$ cat src/rtl/v_requant_relu_pkg.sv
// Shared types and constants for the vector requantise/ReLU block.
// Latency: n/a (package only).
// Backpressure: n/a (package only).
// Contents: FSM state enum, signed saturation limits as functions of output width.
package v_requant_relu_pkg;

    typedef enum logic [1:0] {
        ST_IDLE  = 2'd0,
        ST_READ  = 2'd1,
        ST_DRAIN = 2'd2,
        ST_DONE  = 2'd3
    } state_t;

    // Largest value representable in an nbits-wide two's complement word.
    function automatic int sat_max(input int nbits);
        return (2 ** (nbits - 1)) - 1;
    endfunction

    // Smallest value representable in an nbits-wide two's complement word.
    function automatic int sat_min(input int nbits);
        return -(2 ** (nbits - 1));
    endfunction

endpackage

$ cat src/rtl/v_requant_lane.sv
// One element of requantisation: round-half-up, arithmetic shift right, saturate, optional ReLU.
// Latency: combinational (0 cycles).
// Backpressure: none; pure function of in_val.
// Ports: in_val (signed InBits accumulator) -> out_val (signed NBits result).
// Optional feature: define VREQ_RELU_EN to clamp negative saturated results to zero.
module v_requant_lane
    import v_requant_relu_pkg::*;
#(
    parameter int InBits = 16,
    parameter int NBits  = 8,
    parameter int Shift  = 4
) (
    input  logic signed [InBits-1:0] in_val,
    output logic signed [NBits-1:0]  out_val
);

    // Half an output LSB; the double shift yields 0 when Shift is 0 without a negative shift count.
    localparam logic [InBits:0] RndAdd = ((InBits + 1)'(1) << Shift) >> 1;
    localparam logic signed [InBits:0] MaxV = (InBits + 1)'(sat_max(NBits));
    localparam logic signed [InBits:0] MinV = (InBits + 1)'(sat_min(NBits));

    // One guard bit so that rounding the most positive input cannot wrap.
    logic signed [InBits:0] ext_val;
    logic signed [InBits:0] rnd_val;
    logic signed [InBits:0] shf_val;
    logic signed [NBits-1:0] sat_val;

    assign ext_val = {in_val[InBits-1], in_val};
    assign rnd_val = ext_val + $signed(RndAdd);
    assign shf_val = rnd_val >>> Shift;

    always_comb begin
        sat_val = shf_val[NBits-1:0];
        if (shf_val > MaxV) begin
            sat_val = MaxV[NBits-1:0];
        end else if (shf_val < MinV) begin
            sat_val = MinV[NBits-1:0];
        end
    end

`ifdef VREQ_RELU_EN
    assign out_val = sat_val[NBits-1] ? '0 : sat_val;
`else
    assign out_val = sat_val;
`endif

endmodule

$ cat src/rtl/v_requant_relu.sv
// Reads a vector chunk-by-chunk from an upstream FIFO, requantises each element and writes chunks downstream.
// Latency: write strobe 2 cycles after each read strobe; vector-done pulse 6 cycles after start at defaults.
// Backpressure: none downstream; upstream paced only by in_data_ready (complete vector present).
// Ports: clk_in, rst_in (async active-low); in_data_ready/in_data from upstream, req_chunk_in read strobe;
//        write_out_data/req_chunk_out to downstream; out_vector_valid one-cycle end-of-vector pulse.
// Optional feature: VREQ_RELU_EN (see v_requant_lane).
module v_requant_relu
    import v_requant_relu_pkg::*;
#(
    parameter int InVecLength = 6,
    parameter int WorkingRegs = 2,
    parameter int InBits      = 16,
    parameter int NBits       = 8,
    parameter int Shift       = 4
) (
    input  logic                                  clk_in,
    input  logic                                  rst_in,
    input  logic                                  in_data_ready,
    input  logic [WorkingRegs-1:0][InBits-1:0]    in_data,
    output logic                                  req_chunk_in,
    output logic [WorkingRegs-1:0][NBits-1:0]     write_out_data,
    output logic                                  req_chunk_out,
    output logic                                  out_vector_valid
);

    localparam int NumChunks = InVecLength / WorkingRegs;
    localparam int CntW      = (NumChunks > 1) ? $clog2(NumChunks) : 1;
    localparam logic [CntW-1:0] LastChunk = CntW'(NumChunks - 1);

    if ((InVecLength % WorkingRegs) != 0) begin : g_bad_cfg
        $error("InVecLength must be a multiple of WorkingRegs");
    end

    state_t              state;
    state_t              state_nxt;
    logic [CntW-1:0]     chunk_cnt;
    logic                drain_cnt;
    logic                rd_vld;
    logic [WorkingRegs-1:0][NBits-1:0] lane_out;

    // ---------------- control FSM ----------------
    always_ff @(posedge clk_in or negedge rst_in) begin
        if (!rst_in) begin
            state <= ST_IDLE;
        end else begin
            state <= state_nxt;
        end
    end

    always_comb begin
        state_nxt        = state;
        req_chunk_in     = 1'b0;
        out_vector_valid = 1'b0;
        case (state)
            ST_IDLE: begin
                if (in_data_ready) state_nxt = ST_READ;
            end
            ST_READ: begin
                req_chunk_in = 1'b1;
                if (chunk_cnt == LastChunk) state_nxt = ST_DRAIN;
            end
            // Two cycles cover the read-data and result-register stages of the last chunk.
            ST_DRAIN: begin
                if (drain_cnt) state_nxt = ST_DONE;
            end
            ST_DONE: begin
                out_vector_valid = 1'b1;
                state_nxt = in_data_ready ? ST_READ : ST_IDLE;
            end
            default: state_nxt = ST_IDLE;
        endcase
    end

    always_ff @(posedge clk_in or negedge rst_in) begin
        if (!rst_in) begin
            chunk_cnt <= '0;
            drain_cnt <= 1'b0;
        end else begin
            if (state == ST_READ) begin
                chunk_cnt <= (chunk_cnt == LastChunk) ? '0 : chunk_cnt + 1'b1;
            end
            drain_cnt <= (state == ST_DRAIN) ? ~drain_cnt : 1'b0;
        end
    end

    // ---------------- datapath ----------------
    for (genvar i = 0; i < WorkingRegs; i++) begin : g_lane
        v_requant_lane #(
            .InBits (InBits),
            .NBits  (NBits),
            .Shift  (Shift)
        ) u_lane (
            .in_val  (in_data[i]),
            .out_val (lane_out[i])
        );
    end

    // rd_vld marks the cycle the upstream chunk is on in_data; the lanes are
    // combinational, so the result register sits directly behind it.
    always_ff @(posedge clk_in or negedge rst_in) begin
        if (!rst_in) begin
            rd_vld         <= 1'b0;
            req_chunk_out  <= 1'b0;
            write_out_data <= '0;
        end else begin
            rd_vld        <= req_chunk_in;
            req_chunk_out <= rd_vld;
            if (rd_vld) begin
                write_out_data <= lane_out;
            end
        end
    end

endmodule

$ cat config.mk
export PLATFORM = ihp-sg13g2
export DESIGN_NAME = v_requant_relu
export DESIGN_NICKNAME = d
export VERILOG_FILES = /design/src/rtl/v_requant_relu_pkg.sv /design/src/rtl/v_requant_lane.sv /design/src/rtl/v_requant_relu.sv
export SDC_FILE = /design/constraint.sdc
export NUM_CORES = 1
export LEC_CHECK = 0
export ABC_AREA = 1
export BUFFER_PORTS_ARGS = -buffer_cell sg13g2_buf_2
export CAP_MARGIN = 0
export CORE_MARGIN = 30
export CORE_UTILIZATION = 30
export CTS_CLUSTER_DIAMETER = 80
export DETAILED_ROUTE_END_ITERATION = 7
export HOLD_SLACK_MARGIN = 0.15
export PLACE_DENSITY = 0.59
export SETUP_SLACK_MARGIN = 0.1
export SLEW_MARGIN = 40
export SYNTH_ARGS = -nofsm -noshare
export SYNTH_HDL_FRONTEND = slang
export SYNTH_HIERARCHICAL = 1
export SYNTH_SLANG_ARGS = --single-unit
$ cat constraint.sdc
create_clock -name clk_in -period 1.5 [get_ports clk_in]
set_input_delay 0.15 -clock clk_in [delete_from_list [all_inputs] [get_ports clk_in]]
set_output_delay 0.15 -clock clk_in [all_outputs]
set_load 0.01 [all_outputs]
==> results of run 1 <==
==> per-stage QoR <==
stage                     setup slack [ps]  power (uW)  instances
after global routing                   246        2420        228
after CTS                              379        2320        228
final                                  386        2270        228
after global placement                 187        2050        221
after floorplan                        391        1830        171
after detailed placement               168        2060        221
==> worst register-to-register path: cells and delay by family, from the launching register on <==
kind	cells	stage delay (ps)
mux	1	220
flops	1	290
buf+inv	1	240
==> cells in the mapped netlist (all sizes together), types with 3 or more instances <==
| library cell | number | share of area |
|---|---|---|
| a21oi | 3 | 0.010 |
| dfrbpq | 23 | 0.43 |
| inv | 27 | 0.059 |
| mux2 | 16 | 0.11 |
| nand2 | 48 | 0.14 |
| nand3 | 15 | 0.052 |
| nor2 | 7 | 0.021 |
| nor3 | 9 | 0.045 |
| o21ai | 7 | 0.024 |
| xnor2 | 6 | 0.033 |
| xor2 | 4 | 0.022 |
==> placed cells by master, fill, tap and decap left out, drive strengths merged <==
master | synthesis | final
buf | 2 | 57
nand2 | 48 | 48
inv | 27 | 28
dfrbpq | 23 | 23
mux2 | 16 | 16
nand3 | 15 | 15
nor3 | 9 | 9
o21ai | 7 | 7
nor2 | 7 | 7
xnor2 | 6 | 6
xor2 | 4 | 4
a21oi | 3 | 3
nand4 | 2 | 2
and2 | 2 | 2
dlygate4sd3 | 0 | 1
==> path summary, 6_finish.rpt <==
check	startpoint	end	slack (ps)	cells past startpoint
worst max-delay path	in_data[20]	write_out_data[10]$_DFFE_PN0P_	390	11
min in group asynchronous	rst_in	chunk_cnt[1]$_DFFE_PN0P_	520	2
worst min register to register	drain_cnt$_DFF_PN0_	drain_cnt$_DFF_PN0_	250	1
worst max register to register	rd_vld$_DFF_PN0_	write_out_data[6]$_DFFE_PN0P_	640	2
worst min-delay path	in_data_ready	state[0]$_DFFE_PN0P_	240	5
max in group asynchronous	rst_in	write_out_data[2]$_DFFE_PN0P_	700	3
==> sequential cells by signal, indices dropped and copies added, names as in the netlist <==
| signal | count |
|---|---|
| state | 2 |
| drain_cnt | 1 |
| rd_vld | 1 |
| chunk_cnt | 2 |
| write_out_data | 16 |
| req_chunk_out | 1 |
==> layout make-up <==
| class | instances | area share |
|---|---|---|
| inverters | 27 | 0.0499 |
| multi-input cells | 119 | 0.406 |
| repair buffers | 53 | 0.155 |
| flip-flops and latches | 23 | 0.364 |
| clock inverters | 1 | 0.00176 |
| clock buffers | 5 | 0.0235 |
==> repair_timing <==
item | in CTS | in global routing
hold endpoints to repair | 2 | 0
setup buffers | 0 | 0
hold buffers | 1 | 0
==> layer usage <==
layer	global-route usage	vias up	wire length [um]
Metal2	0.0711	465	2730
Metal4	0	0	2
Metal1	-	677	-
Metal3	0.0502	2	2290
Metal5	0	-	0
==> power by group <==
group / total [uW] / switching (uW) / internal (uW)
sequential: 1330 / 120 / 1210
clock: 253 / 128 / 125
combinational: 694 / 309 / 386
total: 2270 / 557 / 1720
==> kinds of logic after synthesis <==
family,Yosys count,synth area share
flops,23,0.429
xor+xnor,10,0.0552
simple gates,83,0.273
compound gates,10,0.0345
mux,16,0.115
buf+inv,29,0.0932
==> key figures, run 1 <==
Drt
  – Final ANT Viol Nets: 0
  – Final wirelength: ~5 mm
  – Drt pass-1 iters: 4
  – Post-route DRC: 0
  – Via count: around 1100
  – Iteration-0 DRC Markers: 38
  – WL/cell: 22.0 um
  – Vias/cell: 5.02

Clocking
  – CTS max path bufs: 2
  – CTS root buf: buf_4
  – Clock-pin slew on the worst setup and hold paths: 40 ps
  – Post-CTS sizing: 0
  – Clock latency on the worst-skew pair: 190 ps
  – Sink Count: 23
  – CTS Buf Count: 5
  – H-Tree Level Count: 2
  – CTS tree: done

Synth
  – Synth Net Count: 206
  – Post-synthesis sequential area ratio: 0.429
  – Yosys Warn Count: 5
  – Average size of a mapped cell: 15.4 sq um
  – Post-synthesis cell type count: 20
  – Synth Register Bits: 23
  – Top FF cell, synth: dfrbpq_1
  – Post-Synthesis Cell Area: 2630 sq um
  – Gate Count Post-Synth: about 170

Run status
  – Status: complete, no violations

STA
  – Pins over their fanout limit: 0
  – Rel. slew slack: 0.912
  – Final slew viol count: 0
  – Final hold violations: 0
  – Fin Setup TNS: 0 ps
  – Worst-Margin Slew: 221 ps
  – Maximum clock rate: 0.898 GHz
  – Clk_skew: around 1.8 ps
  – RSZ-0062 raised after global routing: no
  – Final Cycle Share: 0.743
  – Worst hold slack: approximately 240 ps
  – Min Tclk post-route: 1110 ps
  – Final setup fails: 0

Worst setup path
  – Worst Path Arrival: 1190 ps
  – Slowest CP cell: nand3_1
  – Setup crit start kind: primary input
  – WP buf/inv: 1
  – Most used cell, CP: nand2_2
  – Cell family with most CP delay: simple AND/OR/NAND/NOR gates
  – WP data required: 1580 ps
  – CP Class: in -> reg
  – Cell Chain, Critical Path: buf_2 > nand2_2 > nor3_2 > nand3_1 > nor3_2 > nand3_1 > nand2_1 > nand2_2 > nand2_2 > nand2_1 > mux2_2
  – Crit path max fanout: 7
  – Critical Path Sink Type: register
  – Worst path max stage delay: 170 ps

Placed design
  – Post-DP HPWL: 4.30 mm
  – GPL Wtd Cong: 0.509
  – Area of placed instances: 3000 sq um
  – Port Buffers: 47

Global routing
  – Initial antenna violation count: 0
  – GRT overflow: 0
  – Pin count of the biggest net entering global routing: 9
  – Number of global-route vias before repair: between 1000 and 1500
  – Total global-route track usage: 0.0298
  – First-pass GRT wire length: 7.70 mm

Power
  – VDD IR max: 5890 uV
  – Pleak: 0.348 uW
  – PD cells: 735 nW/um^2

Worst hold path
  – Hold Path Class: in -> reg

Cells and area
  – Post-layout util: 0.366
  – Share of layout cells above drive strength 1: 0.316
  – Number of filler cells placed in the layout: 558
  – Register area: 1130 sq um
  – Multi-input combinational cell area: 1260 sq um
  – Synth-to-Final Area Change: 17.7%
  – Post-route cell area: 3090 sq um
  – Layout Nets: ~260
  – Ant. Diodes: 0

Floorplanning
  – Taps Inserted: 0
  – Die Y: 154 um
  – Core area: 8450 sq um
  – IO Pins: 54
  – Initial Util: 0.311
  – Die ar.: 23600 sq um
  – Core Rows: 24
  – Die extent in x: between 150 and 200 um

Job
  – Max-cap violations: 0
Note: power is estimated with default switching activity, not from simulation.
==> inputs of run 2 (changes only) <==
--- a/config.mk
+++ b/config.mk
@@ -5,7 +5,7 @@
 export SDC_FILE = /design/constraint.sdc
 export NUM_CORES = 1
 export LEC_CHECK = 0
-export ABC_AREA = 1
+export ABC_AREA = 0
 export BUFFER_PORTS_ARGS = -buffer_cell sg13g2_buf_2
 export CAP_MARGIN = 0
 export CORE_MARGIN = 30
@@ -13,7 +13,7 @@
 export CTS_CLUSTER_DIAMETER = 80
 export DETAILED_ROUTE_END_ITERATION = 7
 export HOLD_SLACK_MARGIN = 0.15
-export PLACE_DENSITY = 0.59
+export PLACE_DENSITY = 0.6
 export SETUP_SLACK_MARGIN = 0.1
 export SLEW_MARGIN = 40
 export SYNTH_ARGS = -nofsm -noshare
==> constraint.sdc (replaced) <==
create_clock -name clk_in -period 1.08 [get_ports clk_in]
set_input_delay 0.108 -clock clk_in [delete_from_list [all_inputs] [get_ports clk_in]]
set_output_delay 0.108 -clock clk_in [all_outputs]
set_load 0.01 [all_outputs]
==> key figures, run 2 <==
Clocking
  – CTS tree: done
  – CTS Buf Count: 5 (unchanged)
  – H-Tree Level Count: 2 (unchanged)
  – CTS max path bufs: 2 (unchanged)
  – CTS root buf: buf_4
  – Sink Count: 23 (unchanged)
  – Clock-pin slew on the worst setup and hold paths: 40 ps (about the same)
  – Clock latency on the worst-skew pair: 190 ps (about the same)
  – Post-CTS Setup Inserts: 0 (unchanged)

Cells and area
  – Max reg flops: 16 (unchanged)
  – Number of filler cells placed in the layout: 537 (-3.8%)
  – Ant. Diodes: 0 (unchanged)
  – Most common cell after layout, fill and taps aside: buf_2
  – Synth-to-Final Area Change: 26.4%
  – Biggest register: write_out_data
  – Share of layout cells above drive strength 1: 0.304 (-0.0116)
  – Top Registers: write_out_data (16), chunk_cnt (2), state (2)
  – Cell Count, Final, Fillers Out: 217 (-4.8%)
  – Most frequent cells in the layout: 47 x buf_2, 29 x buf_1, 23 x dfrbpq_1
  – Layout Nets: 253 (-4.2%)

Drt
  – Post-route DRC: 0 (unchanged)
  – Final ANT Viol Nets: 0 (unchanged)
  – Via count: 1149 (+0.44%)
  – Vias/cell: 5.29 (+5.5%)
  – Drt pass-1 iters: 3 (-1)
  – Iteration-0 DRC Markers: 40 (+5.3%)
  – WL/cell: 23.5 um (+6.9%)
  – Final wirelength: 5.10 mm (+1.8%)

Worst hold path
  – Hold_sp: in_data[15]
  – Worst hold stages: 3 (-2)
  – Hold Path Class: in -> reg
  – Hold endpoint: write_out_data[7]$_DFFE_PN0P_

Placed design
  – Port Buffers: 47 (unchanged)
  – GPL Wtd Cong: 0.559 (+9.8%)
  – Cell Count Post-Placement: 209 (-5.4%)
  – Post-DP HPWL: 4.38 mm (+2.0%)

Global routing
  – Pin count of the biggest net entering global routing: 9 (unchanged)
  – Total global-route track usage: 0.0309 (+0.00108)
  – First-pass GRT wire length: 7.92 mm (+2.9%)
  – GRT overflow: 0 (unchanged)
  – Number of global-route vias before repair: 1287 (+2.6%)
  – Initial antenna violation count: 0 (unchanged)

Synth
  – Synth Register Bits: 23 (unchanged)
  – Post-Synthesis Cell Area: 2520 sq um (-4.1%)
  – Top FF cell, synth: dfrbpq_1
  – Yosys Warn Count: 5 (unchanged)
  – Post-synthesis sequential area ratio: 0.447 (+0.0185)
  – Gate Count Post-Synth: 137 (-20%)
  – Post-synthesis cell type count: 25 (+25%)
  – Average size of a mapped cell: 18.4 sq um (+20%)
  – Top cell type's share of synthesized area: 0.447 (+0.0185)
  – Synth Net Count: 172 (-17%)
  – Largest cells by area after synthesis: dfrbpq_1 45%, mux2_1 13%, o21ai_1 6.5%, xnor2_1 4.6%, xor2_1 3.5%
  – Post-synth top cells: 23 x dfrbpq_1, 18 x mux2_1, 18 x o21ai_1
  – Yosys top cell by area: dfrbpq_1
  – Most common cell in the synthesized netlist: dfrbpq_1

STA
  – Worst-Margin Slew: 210 ps (-10.8 ps)
  – Worst hold slack: 207 ps (-31.1 ps)
  – Maximum clock rate: 1.07 GHz
  – Pins over their fanout limit: 0 (unchanged)
  – Min Tclk post-route: approximately 930 ps
  – Final setup fails: 0 (unchanged)
  – RSZ-0062 raised after global routing: yes
  – Rel. slew slack: 0.916 (+0.00431)
  – Final hold violations: 0 (unchanged)
  – Clk_skew: 1.69 ps (-0.124 ps)
  – Final Cycle Share: 0.862
  – Final slew viol count: 0 (unchanged)

Worst setup path
  – Critical Path Sink Type: register
  – Worst Path Arrival: 1000 ps (-190 ps)
  – Reg-to-reg startpoint: rd_vld$_DFF_PN0_
  – WP data required: 1150 ps (-430 ps)
  – Setup crit start kind: primary input
  – Crit path max fanout: 7 (unchanged)
  – CP Class: in -> reg
  – Worst R2R End: write_out_data[5]$_DFFE_PN0P_
  – Flop-to-flop setup slack: 330 ps (-310 ps)
  – FF-to-FF path depth: 2 (unchanged)

Power
  – Clock network power share: 0.112 (about the same)
  – PD cells: 962 nW/um^2 (+31%)
  – Net switching power: 722 uW (+30%)
  – Pleak: 0.334 uW (-4.1%)
  – Internal power: 2340 uW (+36%)
  – Sw frac: 0.236 (-0.00913)
  – Comb power frac: 0.311 (+0.006)
  – VDD IR max: 6350 uV (+7.8%)
  – Sequential group share of total power: 0.577 (-0.007)
  – Tot Pwr: 3060 uW (+35%)

Floorplanning
  – Die extent in x: 152 um (-1.3%)
  – Die ar.: 23000 sq um (-2.5%)
  – Initial Util: 0.304 (-0.00661)
  – Taps Inserted: 0 (unchanged)
  – IO Pins: 54 (unchanged)
  – Core area: 8270 sq um (-2.1%)
  – Core Rows: 24 (unchanged)
  – Die Y: 152 um (-1.3%)

Job
  – Max-cap violations: 0 (unchanged)

Run status
  – Status: complete, no violations
[run 2: worst max-delay path by stage]
stage	startpoint	to	slack, ps	cells past startpoint
6_report	in_data[3]	write_out_data[5]$_DFFE_PN0P_	150	8
5_1_grt	in_data[22]	write_out_data[9]$_DFFE_PN0P_	80	8
4_1_cts	in_data[19]	write_out_data[9]$_DFFE_PN0P_	130	8
3_5_place_dp	in_data[19]	write_out_data[9]$_DFFE_PN0P_	-70	8
3_3_place_gp	in_data[3]	write_out_data[5]$_DFFE_PN0P_	-70	8
2_1_floorplan	in_data[19]	write_out_data[11]$_DFFE_PN0P_	-30	7
[run 2: timing repair]
action                                  CTS  global route
gates resized for setup                   0             3
endpoints found under the hold margin     3             0
endpoints found under the setup margin    0            14
hold buffers                              2             0
[run 2: layer usage]
layer,routed length (um),track usage,vias to the layer above
Metal4,7,0,0
Metal3,2580,0.0560,2
Metal2,2510,0.0685,495
Metal1,-,-,652
Metal5,0,0,-
[run 2: kinds of logic (layout without fill, tap and decap cells)]
family,after synthesis,count (layout),synth area share
mux,18,18,0.130
buf+inv,9,89,0.0533
xor+xnor,14,14,0.0807
simple gates,52,52,0.209
compound gates,21,21,0.0800
flops,23,23,0.447
[run 2: power by group through the flow]
stage	Combinational, uW	Clock [uW]	Sequential (uW)
final	952	345	1770
after global routing	1050	390	1810
after CTS	991	361	1780
after detailed placement	977	0	1790
after global placement	977	0	1780
after floorplan	605	0	1820
[run 2: per-stage QoR]
stage | util | setup TNS (ps) | instance area [sq um] | setup WS [ps]
floorplan | - | -432 | 2520 | -31.6
global placement | 0.371 | -780 | 3070 | -67.5
detailed placement | 0.371 | -729 | 3070 | -67.3
CTS | 0.384 | 0 | 3180 | 133
global route | 0.385 | 0 | 3180 | 82.0
finish | 0.385 | 0 | 3180 | 149
[run 2: critical path, stage by stage]
cell and delay [ps]:
buf_2 60, nand4_1 110, buf_4 110, nor3_2 90, mux2_1 180, a21o_2 170
o21ai_1 60, mux2_1 110
[run 2: final cells by class]
cell class,instances,area [sq um],share of cell area
Inverter,3,18.1,0.00570
Sequential cell,23,1130,0.354
Clock buffer,5,72.6,0.0228
Clock inverter,1,5.44,0.00171
Timing Repair Buffer,80,699,0.219
Multi-Input combinational cell,105,1260,0.397
==> inputs of run 3 (changes only) <==
--- a/config.mk
+++ b/config.mk
@@ -8,6 +8,7 @@
 export ABC_AREA = 0
 export BUFFER_PORTS_ARGS = -buffer_cell sg13g2_buf_2
 export CAP_MARGIN = 0
+export CORE_ASPECT_RATIO = 1.25
 export CORE_MARGIN = 30
 export CORE_UTILIZATION = 30
 export CTS_CLUSTER_DIAMETER = 80
==> key figures, run 3 (synthesized netlist as in run 2, its figures left out) <==
Floorplanning
  – Initial Util: 0.302 (-0.00199)
  – Core Rows: 27 (+13%)
  – IO Pins: 54 (unchanged)
  – Taps Inserted: 0 (unchanged)
  – Core area: 8330 sq um (+0.66%)
  – Die ar.: 23100 sq um (+0.30%)
  – Die extent in x: 142 um (-6.4%)
  – Die Y: 162 um (+7.1%)

Worst setup path
  – Worst R2R End: write_out_data[1]$_DFFE_PN0P_
  – Critical Path Sink Type: register
  – FF-to-FF path depth: 2 (unchanged)
  – WP data required: 1150 ps (about the same)
  – Reg-to-reg startpoint: rd_vld$_DFF_PN0_
  – Flop-to-flop setup slack: 280 ps (-50 ps)
  – Most used cell, CP: mux2_1
  – Cell Chain, Critical Path: buf_2 > nand4_1 > buf_4 > nor3_2 > mux2_1 > a21o_2 > o21ai_1 > mux2_1
  – CP Class: in -> reg
  – Worst path max stage delay: 180 ps (about the same)
  – Setup crit start kind: primary input
  – Slowest CP cell: mux2_1
  – Worst Path Arrival: 1010 ps (about the same)
  – Crit path max fanout: 7 (unchanged)

Power
  – Pleak: 0.336 uW (+0.60%)
  – PD cells: 945 nW/um^2 (-1.7%)
  – VDD IR max: 2980 uV (-53%)
  – Tot Pwr: 3080 uW (+0.56%)

STA
  – Final hold violations: 0 (unchanged)
  – Final slew viol count: 0 (unchanged)
  – Rel. slew slack: 0.915 (-0.00144)
  – Final Cycle Share: 0.869 (+0.00662)
  – Clk_skew: 2.50 ps (+0.808 ps)
  – Setup slack after layout: 142 ps (-7.14 ps)
  – Worst-Margin Slew: 214 ps (+3.60 ps)
  – Pins over their fanout limit: 0 (unchanged)
  – Min Tclk post-route: 938 ps (+7.14 ps)
  – Maximum clock rate: 1.07 GHz (-0.76%)
  – Worst hold slack: 206 ps (-1.46 ps)
  – RSZ-0062 raised after global routing: yes
  – Final setup fails: 0 (unchanged)

Cells and area
  – Biggest register: write_out_data
  – Post-layout util: 0.391 (+0.00642)
  – Most frequent cells in the layout: 44 x buf_2, 30 x buf_1, 23 x dfrbpq_1
  – Synth-to-Final Area Change: 29.4%
  – Max reg flops: 16 (unchanged)
  – Most common cell after layout, fill and taps aside: buf_2
  – Number of filler cells placed in the layout: 528 (-1.7%)
  – Top Registers: write_out_data (16), chunk_cnt (2), state (2)
  – Layout Nets: 254 (+0.40%)
  – Share of layout cells above drive strength 1: 0.307 (+0.00319)
  – Ant. Diodes: 0 (unchanged)

Job
  – Max-cap violations: 0 (unchanged)

Global routing
  – Pin count of the biggest net entering global routing: 9 (unchanged)
  – Total global-route track usage: 0.0302 (-0.000644)
  – Number of global-route vias before repair: 1207 (-6.2%)
  – GRT overflow: 0 (unchanged)
  – First-pass GRT wire length: 7.56 mm (-4.5%)
  – Initial antenna violation count: 0 (unchanged)

Worst hold path
  – Hold_sp: in_data[15]
  – Worst hold stages: 3 (unchanged)
  – Hold endpoint: write_out_data[7]$_DFFE_PN0P_
  – Hold Path Class: in -> reg

Drt
  – Post-route DRC: 0 (unchanged)
  – Iteration-0 DRC Markers: 24 (-40%)
  – Drt pass-1 iters: 4 (+1)
  – Via count: 1138 (-0.96%)
  – Final wirelength: 5.10 mm (-0.16%)
  – Final ANT Viol Nets: 0 (unchanged)
  – Metal4 Wirelength: 0 um (-100%)
  – DR WL Metal3: 2.45 mm (-5.4%)
  – WL/cell: 23.4 um (-0.61%)
  – Vias/cell: 5.22 (-1.4%)
  – Metal2 wire length: 2.65 mm (+5.5%)

Clocking
  – CTS tree: done
  – CTS root buf: buf_4
  – Clock-pin slew on the worst setup and hold paths: 40 ps (about the same)
  – Clock latency on the worst-skew pair: 190 ps (about the same)
  – CTS Buf Count: 5 (unchanged)
  – H-Tree Level Count: 2 (unchanged)
  – Post-CTS Setup Inserts: 0 (unchanged)
  – CTS max path bufs: 2 (unchanged)
  – Sink Count: 23 (unchanged)

Placed design
  – Post-DP HPWL: 4.38 mm (-0.10%)
  – GPL Wtd Cong: 0.542 (-3.1%)
  – Port Buffers: 47 (unchanged)
  – Pre-CTS setup slack: -85.8 ps (-18.5 ps)

Run status
  – Status: complete, no violations
[run 3: cell count changes in the layout (fill, tap and decap cells not counted)]
cell	delta
and2_1	-1
and2_2	+1
buf_16	+1
buf_2	-3
buf_8	+2
buf_1	+1
[run 3: through the flow]
step           setup TNS (ps)  instance area [sq um]  cells
4_1_cts                     0                   3190    218
3_3_place_gp             -883                   3080    210
2_1_floorplan            -432                   2520    137
3_5_place_dp             -974                   3080    210
6_report                    0                   3260    218
5_1_grt                     0                   3260    218
[run 3: metal layers]
| metal | share of wire | global-route usage |
|---|---|---|
| Metal2 | 0.52 | 0.0701 |
| Metal3 | 0.48 | 0.0524 |
| Metal4 | 0 | 0 |
| Metal5 | 0 | 0 |
[run 3: worst max-delay path, delay by kind of cell]
family          cells  cell delay (ps)
buf+inv             2              170
compound gates      2              230
simple gates        2              200
mux                 2              290
[run 3: layout make-up]
| cell class | count | area [sq um] | area share |
|---|---|---|---|
| clock buffers | 5 | 72.6 | 0.0223 |
| clock inverters | 1 | 5.44 | 0.00167 |
| inverters | 3 | 18.1 | 0.00557 |
| multi-input cells | 105 | 1260 | 0.388 |
| flip-flops and latches | 23 | 1130 | 0.346 |
| repair buffers | 81 | 771 | 0.237 |
[run 3: what timing repair did]
action | in CTS | in global routing
endpoints found under the setup margin | 0 | 10
hold buffers | 2 | 0
endpoints found under the hold margin | 3 | 0
resized for setup | 0 | 8
[run 3: worst max-delay path by stage]
stage	start	endpoint	cells past startpoint
4_1_cts	in_data[3]	write_out_data[1]$_DFFE_PN0P_	8
2_1_floorplan	in_data[19]	write_out_data[11]$_DFFE_PN0P_	7
3_3_place_gp	in_data[3]	write_out_data[1]$_DFFE_PN0P_	8
3_5_place_dp	in_data[3]	write_out_data[1]$_DFFE_PN0P_	8
6_report	in_data[19]	write_out_data[13]$_DFFE_PN0P_	8
5_1_grt	in_data[3]	write_out_data[1]$_DFFE_PN0P_	8
[run 3: power by group]
part / total [uW] / internal, uW / switching, uW
Combinational: 954 / 542 / 413
Clock: 352 / 173 / 178
Sequential: 1770 / 1640 / 137
Total: 3080 / 2350 / 728
